==> src/rtl/s2p_deser_if.sv <==
`default_nettype none
// +-----------------------------------------------------------------------+
// | s2p_deser_if : serial-in / parallel-out bus bundle for s2p_deser      |
// | Rev 1.0                                                               |
// +-----------------------------------------------------------------------+
interface s2p_deser_if #(
  parameter int WIDTH = 8
);
  logic             serin;
  logic             sin_valid;
  logic             frame_clr;
  logic [WIDTH-1:0] parout;
  logic             out_valid;
  logic             out_ready;
  logic             busy;
  logic             overrun;

  modport master (
    output serin, sin_valid, frame_clr, out_ready,
    input  parout, out_valid, busy, overrun
  );

  modport slave (
    input  serin, sin_valid, frame_clr, out_ready,
    output parout, out_valid, busy, overrun
  );
endinterface
`default_nettype wire

==> src/rtl/s2p_deser.sv <==
`default_nettype none
// +-----------------------------------------------------------------------+
// | s2p_deser : MSB-first serial-to-parallel deserializer, valid/ready    |
// | Rev 1.0                                                               |
// +-----------------------------------------------------------------------+
module s2p_deser #(
  parameter int WIDTH = 8
) (
  input  wire         clk,
  input  wire         rst_n,
  s2p_deser_if.slave  bus
);
  localparam int           CW     = (WIDTH > 2) ? $clog2(WIDTH) : 1;
  localparam logic [CW-1:0] C_LAST = CW'(WIDTH - 1);

  logic [WIDTH-2:0] r_shift;
  logic [CW-1:0]    r_cnt;
  logic [WIDTH-1:0] r_parout;
  logic             r_out_valid;
  logic             r_overrun;

  logic [WIDTH-1:0] w_word;
  logic             w_take;
  logic             w_complete;
  logic             w_accept;
  logic             w_load;

  assign w_word     = {r_shift, bus.serin};
  assign w_take     = bus.sin_valid & ~bus.frame_clr;
  assign w_complete = w_take & (r_cnt == C_LAST);
  assign w_accept   = r_out_valid & bus.out_ready;
  // Output slot is free if empty or being drained on this same edge.
  assign w_load     = w_complete & (~r_out_valid | bus.out_ready);

  always_ff @(posedge clk or negedge rst_n) begin
    if (!rst_n) begin
      r_shift     <= '0;
      r_cnt       <= '0;
      r_parout    <= '0;
      r_out_valid <= 1'b0;
      r_overrun   <= 1'b0;
    end else begin
      if (bus.frame_clr) begin
        r_shift   <= '0;
        r_cnt     <= '0;
        r_overrun <= 1'b0;
      end else if (bus.sin_valid) begin
        r_shift <= w_word[WIDTH-2:0];
        r_cnt   <= (r_cnt == C_LAST) ? '0 : r_cnt + CW'(1);
        if (w_complete && !w_load)
          r_overrun <= 1'b1;
      end

      if (w_load) begin
        r_parout    <= w_word;
        r_out_valid <= 1'b1;
      end else if (w_accept) begin
        r_out_valid <= 1'b0;
      end
    end
  end

  assign bus.parout    = r_parout;
  assign bus.out_valid = r_out_valid;
  assign bus.busy      = (r_cnt != '0);
  assign bus.overrun   = r_overrun;
endmodule
`default_nettype wire

==> src/flat_wrapper.sv <==
// flat-port wrapper written by rule: the top's interface ports become plain ports
module s2p_deser_flat 
#(
  parameter int WIDTH = 8
)
  (clk, rst_n, bus_serin, bus_sin_valid, bus_frame_clr, bus_out_ready, bus_parout, bus_out_valid, bus_busy, bus_overrun);
  s2p_deser_if #(.WIDTH(WIDTH)) bus_i ();
  input  wire clk;
  input  wire rst_n;
  input wire logic [$bits(bus_i.serin)-1:0] bus_serin;
  input wire logic [$bits(bus_i.sin_valid)-1:0] bus_sin_valid;
  input wire logic [$bits(bus_i.frame_clr)-1:0] bus_frame_clr;
  input wire logic [$bits(bus_i.out_ready)-1:0] bus_out_ready;
  output wire logic [$bits(bus_i.parout)-1:0] bus_parout;
  output wire logic [$bits(bus_i.out_valid)-1:0] bus_out_valid;
  output wire logic [$bits(bus_i.busy)-1:0] bus_busy;
  output wire logic [$bits(bus_i.overrun)-1:0] bus_overrun;
  assign bus_i.serin = bus_serin;
  assign bus_i.sin_valid = bus_sin_valid;
  assign bus_i.frame_clr = bus_frame_clr;
  assign bus_i.out_ready = bus_out_ready;
  assign bus_parout = bus_i.parout;
  assign bus_out_valid = bus_i.out_valid;
  assign bus_busy = bus_i.busy;
  assign bus_overrun = bus_i.overrun;
  s2p_deser #(.WIDTH(WIDTH)) u_core (.clk(clk), .rst_n(rst_n), .bus(bus_i));
endmodule
==> config.mk <==
export PLATFORM = ihp-sg13g2
export DESIGN_NAME = s2p_deser_flat
export DESIGN_NICKNAME = d
export VERILOG_FILES = /design/src/rtl/s2p_deser_if.sv /design/src/rtl/s2p_deser.sv /design/src/flat_wrapper.sv
export SDC_FILE = /design/constraint.sdc
export NUM_CORES = 1
export LEC_CHECK = 0
export BUFFER_PORTS_ARGS = -buffer_cell sg13g2_buf_2
export CORE_AREA = 22 22 85 88
export CTS_CLUSTER_SIZE = 4
export DETAILED_ROUTE_END_ITERATION = 8
export DIE_AREA = 0 0 107 110
export PLACE_DENSITY_LB_ADDON = 0.12
export SETUP_SLACK_MARGIN = 0.15
export SLEW_MARGIN = 5
export SYNTH_ARGS = -nofsm -noshare
export SYNTH_HDL_FRONTEND = slang
export SYNTH_SLANG_ARGS = --single-unit
export TNS_END_PERCENT = 30
==> constraint.sdc <==
create_clock -name clk -period 3.4 [get_ports clk]
set_input_delay 0.68 -clock clk [delete_from_list [all_inputs] [get_ports clk]]
set_output_delay 0.68 -clock clk [all_outputs]
set_load 0.03 [all_outputs]
# --- Word level (Yosys, flattened, before mapping) ---
# Cells that the tools add are included.
# W data, S select, Z words.
word_totals:
  register_bits: 20
  latchBits: 0
  ramBits: 0
  mem_bits_ro: 0
  in_bits: 6
  out_inout_bits: 11
  n_memories: 0
classes:
  addsub: 1
  n_mul: 0
  div_mod_pow: 0
  order_cmp: 0
  n_eq_ne: 1
  n_shift: 0
  mux: 10
  bitwise_logic: 7
  reduce_logical: 7
ops:
  columns: ["cell", "n"]
  rows:
  - ["$mux W7", 2]
  - ["$mux W3", 3]
  - ["$reduce_bool A2 Y1", 3]
  - ["$mux W1", 5]
  - ["$and A1 B1 Y1", 4]
  - ["$add A3 B1 Y3 const B", 1]
  - ["$eq A3 B3 Y1 const B", 1]
  - ["$reduce_bool A3 Y1", 1]
  - ["$not A1 Y1", 2]
  - ["$reduce_and A2 Y1", 1]
  - ["$logic_and A1 B1 Y1", 1]
  - ["$logic_not A1 Y1", 1]
  - ["$or A1 B1 Y1", 1]

# --- Longest topological paths before layout ---
# Gate-level depths: netlist of the first run.
depth:
  word_depth: 9
  ltp_mapped: 4
  ltp_nobuf: 3

# --- Worst setup path before layout of the first run ---
# Ideal clock, no wire load.
synth_timing:
  path_type: "input to register"
  startpoint: "input port bus_sin_valid"
  endpoint: "register u_core.r_parout[0], in the netlist u_core.bus.parout[0]"
  setup_time_ns: 0.122
  arrival_ns: 1.467
  slack_ns: 1.811
  cell_stages: 4
  path_cell_list: "buf_8 > nand3_1 > nor4_2 > mux2_1"
synth_via:
  elab_chain_cells: 3
synth_rtl:
  columns: ["item", "line", "source"]
  rows:
  - ["from (decl)", "flat_wrapper.sv:11", "input wire logic [$bits(bus_i.sin_valid)-1:0] bus_sin_valid;"]
  - ["$and A1 B1 Y1", "s2p_deser.sv:29", "assign w_take = bus.sin_valid & ~bus.frame_clr;"]
  - ["$and A1 B1 Y1", "s2p_deser.sv:30", "assign w_complete = w_take & (r_cnt == C_LAST);"]
  - ["$and A1 B1 Y1", "s2p_deser.sv:33", "assign w_load = w_complete & (~r_out_valid | bus.out_ready);"]
  - ["to (signal assigned)", "s2p_deser.sv:55", "r_parout <= w_word;"]
  - ["to (decl)", "s2p_deser.sv:18", "logic [WIDTH-1:0] r_parout;"]
# Every way passes these cells.
# A chain may end at the register's enable or synchronous reset.

# --- Final worst setup path of the first run ---
layout_timing:
  startpoint: "input port bus_sin_valid"
  endpoint: "register u_core.r_parout[7], in the netlist u_core.bus.parout[7]"
# Same word-level chain as after synthesis.

==> results of run 1 <==
-- final timing paths --
kind	startpoint	endpoint	slack, ns	cells past startpoint
min reg2reg	u_core.bus.overrun	u_core.bus.overrun	0.29	2
min in group asynchronous	rst_n	u_core.r_shift[4]	0.72	1
min	u_core.bus.overrun	u_core.bus.overrun	0.29	2
max	bus_sin_valid	u_core.bus.parout[7]	1.98	5
max in group asynchronous	rst_n	u_core.bus.parout[4]	2.37	2
max reg2reg	u_core.r_cnt[0]	u_core.bus.parout[7]	2.31	4
-- registers in the layout, summed over array words and instances (netlist names) --
| register | cells |
|---|---|
| u_core.bus.out_valid | 1 |
| u_core.bus.overrun | 1 |
| u_core.r_cnt | 3 |
| u_core.bus.parout | 8 |
| u_core.r_shift | 7 |
-- layout make-up --
| class | count | area [um^2] |
|---|---|---|
| Timing Repair Buffer | 22 | 188.7 |
| Multi-Input combinational cell | 44 | 488.1 |
| Fill cell | 253 | 2333 |
| Clock buffer | 5 | 45.36 |
| Sequential cell | 20 | 979.8 |
| Inverter | 1 | 5.443 |
-- logic make-up after synthesis --
group,Yosys count,share of synthesized area
AOI/OAI and AO/OA,8,0.04802
xor gates and xnor gates,3,0.02881
buffers and inverters,4,0.02881
DFF,20,0.6483
muxes,8,0.09604
and+or+nand+nor,25,0.1501
-- critical path, delay by kind of cell --
family | cells | cell delay, ns
buffers and inverters | 2 | 0.32
AND/OR/NAND/NOR | 2 | 0.29
multiplexers | 1 | 0.21
-- routing by layer --
metal,vias up,wire (um),track usage
Metal4,0,18,0
Metal3,4,988,0.05159
Metal2,224,1328,0.07843
Metal1,290,-,-
Metal5,-,0,0
-- report_power, final --
part | switching [mW] | internal, mW
Clock | 0.0467 | 0.0293
Combinational | 0.0105 | 0.00750
Sequential | 0.00225 | 0.320
-- cell usage in the layout, fill, tap and decap left out --
| master | instances |
|---|---|
| buf_1 | 6 |
| nor2b_1 | 1 |
| inv_1 | 1 |
| or2_1 | 1 |
| nand3_1 | 1 |
| xor2_1 | 1 |
| nor2_1 | 4 |
| and4_1 | 1 |
| dfrbpq_1 | 20 |
| nand2b_1 | 7 |
| xnor2_1 | 2 |
| or3_1 | 1 |
| a21oi_1 | 8 |
| nor4_2 | 1 |
| nand2_1 | 8 |
| buf_2 | 21 |
| mux2_1 | 8 |
-- stage by stage --
stage | worst slack (ns) | hold WS [ns] | total power, mW | utilization | cell area (um^2)
2_1_floorplan | 1.811 | 0.2824 | 0.3384 | - | 1511
3_3_place_gp | 1.786 | 0.2719 | 0.3464 | 0.4113 | 1662
3_5_place_dp | 1.764 | 0.2754 | 0.3465 | 0.4113 | 1662
4_1_cts | 1.961 | 0.2917 | 0.4212 | 0.4225 | 1707
5_1_grt | 1.900 | 0.3173 | 0.4292 | 0.4225 | 1707
6_report | 1.977 | 0.2893 | 0.4169 | 0.4225 | 1707
==> impl_metrics.ini, run 1 <==
[synth]
synth_most_common_cell = dfrbpq_1
synth_net_count = 74
avgSynthCellArea_um2 = 22.23
ys_warn_count = 1
post_synth_most_frequent_cells = 20 x dfrbpq_1, 8 x a21oi_1, 8 x mux2_1, 8 x nand2_1, 7 x nand2b_1
post_synth_instance_area_um2 = 1511
netlist.top_cell.by_area = dfrbpq_1
postSynthCellCount = 68
synth.yosys.seq_area_share = 0.6483
synthesized_flop_and_latch_total = 20
synthFlopType = dfrbpq_1
synth_largest_type_area_fraction = 0.6483
ys_types = 17
ranking_of_synthesized_cells_by_area = dfrbpq_1 65%, mux2_1 9.6%, a21oi_1 4.8%

[job]
cap_viol_max_count = 0

[critical_path]
setup.worst_path.start_class = input pin
path_class = input pin to flop
crit_arrival_ns = 1.50
worst-endpoint-required_ns = 3.47
critical_path.cell_chain = buf_2 > nand3_1 > nor4_2 > buf_1 > mux2_1
cp-end-kind = flop
critical_path.max_fanout = 8
slowest_stage = buf_1
critPathMaxStageDelay_ns = 0.24

[grt]
grt_pass1_wl_um = 3837
grt_max_degree = 9
first_global_vias = 584
grt_use_total = 0.03181
grt_overflow_total = 0
antenna_found_initial = 0

[timing]
slew_viol_final = 0
timing_hold_violations_final = 0
tightestPinTransition_ns = 0.2368
setup_viol = 0
period_share = 0.4185
totalNegativeSetupSlack_ns = 0
final.min_clock_period_ns = 1.423
grt_setup_unrepaired = no
fanout_violations = 0
worst_slew_margin_rel = 0.9055
achievable-frequency_mhz = 702.8
timing.clock.skew_ns = 0.002269

[status]
run_status = finished, final reports clean

[hold_path]
hold_path.class = flop to flop

[power_and_ir_drop]
p_leak_nw = 151.8
power.density_nw_per_um2 = 244.2
power.ir.vdd_worst_mv = 1.527

[route]
initialDrtViolationCount = 14
avgRoutedWirePerCell_um = 25.38
detail_route.first_pass.iterations = 3
num_vias = 518
wirelength_um = 2335
route.antenna.remaining_nets = 0
drt_drc_violations_left = 0
post_dr_vias_cell = 5.630

[place]
port_buffers = 16
place_congestion = 0.4741
post-place-cells = 87
post-dp-hpwl_um = 1780

[clocking]
clkSlewWorstSetupHoldPaths_ns = 0.06
cts_tree = built
cts.sink_count = 20
cts-buffers-inserted = 5
postCtsSetupRepairBufs = 0
cts_htree_levels = 2
post_cts_resize_count = 0
cts.hold.buffers_added = 0
clk_latency_ns = 0.18
cts_buffer_depth = 2
ctsRootBufferMaster = buf_2

[final_layout]
final_layout_size_suffix_gt1_frac = 0.2391
fin_nets = 100
areaGrowthSynthToFinish_pct = 12.97
filler_free_cell_count_of_the_finished_design = 92
antenna_cells = 0

[floorplanning]
die_w_um = 107
core_area_um2 = 4041
fp-row-count = 17
vertical_die_dimension_um = 110
tapcells = 0
fp.dieArea_um2 = 11770
design.portCount = 17
initial_utilization = 0.3740
Note: power is estimated with default switching activity, not from simulation.
==> run 2, diff against run 1 <==
clock period = 1.3 ns   (was 3.4 ns; I/O delays follow)
==> run 2 against run 1 <==
Effect of this change: largest power group unchanged; non-clock buffer count increased by 1; clock skew rose by 0.00073 ns; sequential power increased to 2.6 times the previous value; power grew to 2.6 times the previous value; critical path type is now flop to flop; register-to-register slack lost 2.0 ns; die area stayed put; critical endpoint is now u_core.bus.parout[3]; first-iteration DRC count grew 93%.
==> impl_metrics.ini, run 2 (synthesis results as in run 1) <==
[route]
num_vias = 519
avgRoutedWirePerCell_um = 24.86
detail_route.first_pass.iterations = 3
drt_drc_violations_left = 0
wirelength_um = 2312
post_dr_vias_cell = 5.581
route.antenna.remaining_nets = 0
initialDrtViolationCount = 27

[grt]
first_global_vias = 561
grt_pass1_wl_um = 3722
grt_use_total = 0.03154
grt_max_degree = 9
antenna_found_initial = 0
grt_overflow_total = 0

[power_and_ir_drop]
p_comb_frac = 0.044
power.switching_fraction = 0.1405
p_int_mw = 0.9347
seq_power_share = 0.776
power.switching_mw = 0.1528
p_clk_frac = 0.180
p_total_mw = 1.088
power.density_nw_per_um2 = 634.4
p_leak_nw = 148.7
power.ir.vdd_worst_mv = 2.701

[final_layout]
leading_cell_type_in_the_layout_fill_and_taps_excluded = buf_2
largest_register_ffs = 8
finish.utilization = 0.4243
mostFrequentLayoutCells = 21 x buf_2, 20 x dfrbpq_1, 8 x nand2_1, 8 x a21oi_1, 8 x mux2_1
stdcell_area_um2 = 1715
areaGrowthSynthToFinish_pct = 13.45
antenna_cells = 0
fillers = 265
fin_nets = 101
final_layout_size_suffix_gt1_frac = 0.2366

[critical_path]
critical_path.max_fanout = 6
worst-endpoint-required_ns = 1.38
cp-end-kind = flop
crit_arrival_ns = 1.12
ff2ff_setup_slack_ns = 0.26
setup.worst_path.start_class = flop
path_class = flop to flop

[clocking]
clk_latency_ns = 0.19
postCtsSetupRepairBufs = 0
cts-buffers-inserted = 5
cts.hold.buffers_added = 0
clkSlewWorstSetupHoldPaths_ns = 0.06
cts_tree = built
cts_buffer_depth = 2
cts.sink_count = 20
ctsRootBufferMaster = buf_2
cts_htree_levels = 2
post_cts_resize_count = 0

[floorplanning]
design.portCount = 17
fp.dieArea_um2 = 11770
fp-row-count = 17
tapcells = 0
die_w_um = 107
initial_utilization = 0.3740
vertical_die_dimension_um = 110
core_area_um2 = 4041

[hold_path]
hold_path.class = input pin to flop

[place]
placement.cell_area_um2 = 1669
place_congestion = 0.4774
post-dp-hpwl_um = 1814
port_buffers = 16

[timing]
setup_viol = 0
timing.clock.skew_ns = 0.003003
fanout_violations = 0
achievable-frequency_mhz = 964.0
tightestPinTransition_ns = 0.2293
grt_setup_unrepaired = no
totalNegativeSetupSlack_ns = 0
timing.hold.ws_ns = 0.2333
timing_hold_violations_final = 0
slew_viol_final = 0
period_share = 0.7979
worst_slew_margin_rel = 0.9086
final.min_clock_period_ns = 1.037

[status]
run_status = finished, final reports clean

[job]
cap_viol_max_count = 0
run 2: power by group through the flow:
stage / registers (mW) / clock network (mW) / logic [mW]
global placement: 0.858 / 0 / 0.0483
CTS: 0.844 / 0.206 / 0.0491
finish: 0.845 / 0.196 / 0.0476
global route: 0.843 / 0.228 / 0.0532
detailed placement: 0.858 / 0 / 0.0486
floorplan: 0.857 / 0 / 0.0304
run 2: worst paths after layout:
path	startpoint	to	depth (start not counted)
max	u_core.r_cnt[0]	u_core.bus.parout[3]	4
min	bus_frame_clr	u_core.r_shift[0]	2
max reg2reg	u_core.r_cnt[0]	u_core.bus.parout[3]	4
min reg2reg	u_core.bus.overrun	u_core.bus.overrun	2
max in group asynchronous	rst_n	u_core.bus.out_valid	2
min in group asynchronous	rst_n	u_core.bus.parout[1]	1
run 2: final cells by class:
type,instances,area [um^2],area share
Clock buffer,5,45.36,0.02645
Multi-Input combinational cell,44,488.1,0.2847
Timing Repair Buffer,23,196.0,0.1143
Inverter,1,5.443,0.003175
Sequential cell,20,979.8,0.5714
run 2: routing by layer:
metal   share of wire  routed length, um  vias up  global-route usage
Metal5              0                  0        -                   0
Metal4              0                  0        0                   0
Metal3           0.46               1053        0             0.04841
Metal2           0.54               1259      227             0.08129
Metal1              -                  -      292                   -
run 2: stage by stage:
stage | cells | worst slack (ns)
6_report | 93 | 0.2627
5_1_grt | 93 | 0.1664
4_1_cts | 93 | 0.2459
3_5_place_dp | 88 | 0.1527
3_3_place_gp | 88 | 0.1831
2_1_floorplan | 68 | 0.1363
run 2: worst max-delay path, stage by stage, from the launching register on:
cell      delay (ns)
dfrbpq_1        0.23
nand3_1         0.14
nor4_2          0.16
buf_1           0.20
mux2_1          0.19
==> run 3, diff against run 2 <==
clock period = 1 ns   (was 1.3 ns; I/O delays follow)
==> run 3 against run 2 <==
Effect of this change: critical endpoint is now u_core.bus.parout[5]; die area unchanged; combinational power increased by 67%; worst setup slack got worse by 0.19 ns; global-route usage about the same; hold slack got worse by 0.065 ns; cell count increased by 5.4%; largest power group unchanged.
==> impl_metrics.ini, run 3 (synthesis results as in run 1) <==
[status]
run_status = finished, final reports clean

[final_layout]
mostFrequentLayoutCells = 24 x buf_2, 19 x dfrbpq_1, 8 x nand2_1, 8 x a21oi_1, 8 x mux2_1
areaGrowthSynthToFinish_pct = 17.89
leading_cell_type_in_the_layout_fill_and_taps_excluded = buf_2
largest_register_ffs = 8
multi_input_comb_area_um2 = 488.1
fin_nets = 106
finish.utilization = 0.4410
final_layout_size_suffix_gt1_frac = 0.2857
seq_area_um2 = 981.6
fillers = 254
antenna_cells = 0

[timing]
timing_hold_violations_final = 0
fanout_violations = 0
timing.clock.skew_ns = 0.005494
final.min_clock_period_ns = 0.9269
period_share = 0.9269
setup_viol = 0
slew_viol_final = 0
achievable-frequency_mhz = 1079
grt_setup_unrepaired = yes
tightestPinTransition_ns = 0.1677
worst_slew_margin_rel = 0.9331
timing.hold.ws_ns = 0.1680

[floorplanning]
fp-row-count = 17
initial_utilization = 0.3740
core_area_um2 = 4041
vertical_die_dimension_um = 110
tapcells = 0
die_w_um = 107
fp.dieArea_um2 = 11770
design.portCount = 17

[place]
post-dp-hpwl_um = 1792
place_congestion = 0.4737
port_buffers = 16

[route]
post_dr_vias_cell = 5.306
wirelength_um = 2362
route.layer.metal2.wl_um = 1323
wl_metal4_um = 0
route.antenna.remaining_nets = 0
wl_metal3_um = 1038
avgRoutedWirePerCell_um = 24.10
detail_route.first_pass.iterations = 2
num_vias = 520
drt_drc_violations_left = 0
initialDrtViolationCount = 25

[critical_path]
critPathMaxStageDelay_ns = 0.21
worst-endpoint-required_ns = 1.07
cp-end-kind = flop
path_class = flop to flop
critical_path.max_fanout = 6
critical_path.cell_chain = nand3_1 > nor4_2 > buf_4 > mux2_1
setup.worst_path.start_class = flop
crit_arrival_ns = 1.00
slowest_stage = dfrbpq_2

[clocking]
cts.sink_count = 20
clk_latency_ns = 0.19
cts-buffers-inserted = 5
cts.hold.buffers_added = 0
clkSlewWorstSetupHoldPaths_ns = 0.06
cts_htree_levels = 2
cts_tree = built
ctsRootBufferMaster = buf_2
cts_buffer_depth = 2

[grt]
grt_overflow_total = 0
first_global_vias = 621
grt_use_total = 0.03199
grt_max_degree = 9
antenna_found_initial = 0
grt_pass1_wl_um = 3866

[job]
cap_viol_max_count = 0

[power_and_ir_drop]
power.density_nw_per_um2 = 803.6
power.ir.vdd_worst_mv = 3.319
p_leak_nw = 147.3

[hold_path]
hold_path.class = input pin to flop
run 3: cell count changes in the layout (fill, tap and decap cells not counted):
cell	change
buf_2	+3
dfrbpq_2	+1
dfrbpq_1	-1
buf_4	+1
buf_8	+1
run 3: final timing paths:
check	startpoint	slack, ns	depth (start not counted)	endpoint
setup / recovery	u_core.r_cnt[1]	0.07	4	u_core.bus.parout[5]
setup reg to reg	u_core.r_cnt[1]	0.07	4	u_core.bus.parout[5]
max in group asynchronous	rst_n	0.55	2	u_core.r_shift[0]
hold / removal	bus_frame_clr	0.17	2	u_core.r_cnt[1]
hold reg to reg	u_core.bus.overrun	0.31	2	u_core.bus.overrun
min in group asynchronous	rst_n	0.26	1	u_core.bus.parout[1]
run 3: what timing repair did:
item / 4_1_cts / 5_1_grt
gates resized for setup: 6 / 0
setup buffers: 2 / 0
gates cloned: 0 / 0
pin swaps: 3 / 1
endpoints found under the setup margin: 10 / 10
run 3: cell type report:
cell class	instances	area share
flip-flops and latches	20	0.5509
multi-input cells	44	0.2739
repair buffers	28	0.1466
clock buffers	5	0.02546
inverters	1	0.003055
run 3: routing by layer:
metal	vias up	global-route usage	part of all wire
Metal5	-	0	0
Metal4	0	0	0
Metal3	0	0.05382	0.44
Metal2	217	0.07639	0.56
Metal1	303	-	-
run 3: metrics by stage:
stage | worst slack, ns | setup TNS (ns) | cell area (um^2) | power [mW] | std cells
2_1_floorplan | -0.1037 | -0.8427 | 1533 | 1.154 | 68
3_3_place_gp | 0.02465 | 0 | 1696 | 1.183 | 91
3_5_place_dp | 0.02147 | 0 | 1696 | 1.182 | 91
4_1_cts | 0.06790 | 0 | 1782 | 1.447 | 98
5_1_grt | 0.0005876 | 0 | 1782 | 1.478 | 98
6_report | 0.07307 | 0 | 1782 | 1.432 | 98
run 3: worst max-delay path, delay by kind of cell, from the launching register on:
| family | cells | cell delay [ns] |
|---|---|---|
| muxes | 1 | 0.16 |
| buffers and inverters | 1 | 0.16 |
| DFF | 1 | 0.21 |
| and+or+nand+nor | 2 | 0.28 |
run 3: power by group:
part           switching, mW  internal [mW]
registers            0.00519           1.09
clock network          0.157         0.0994
logic                 0.0412         0.0381
total                  0.203           1.23
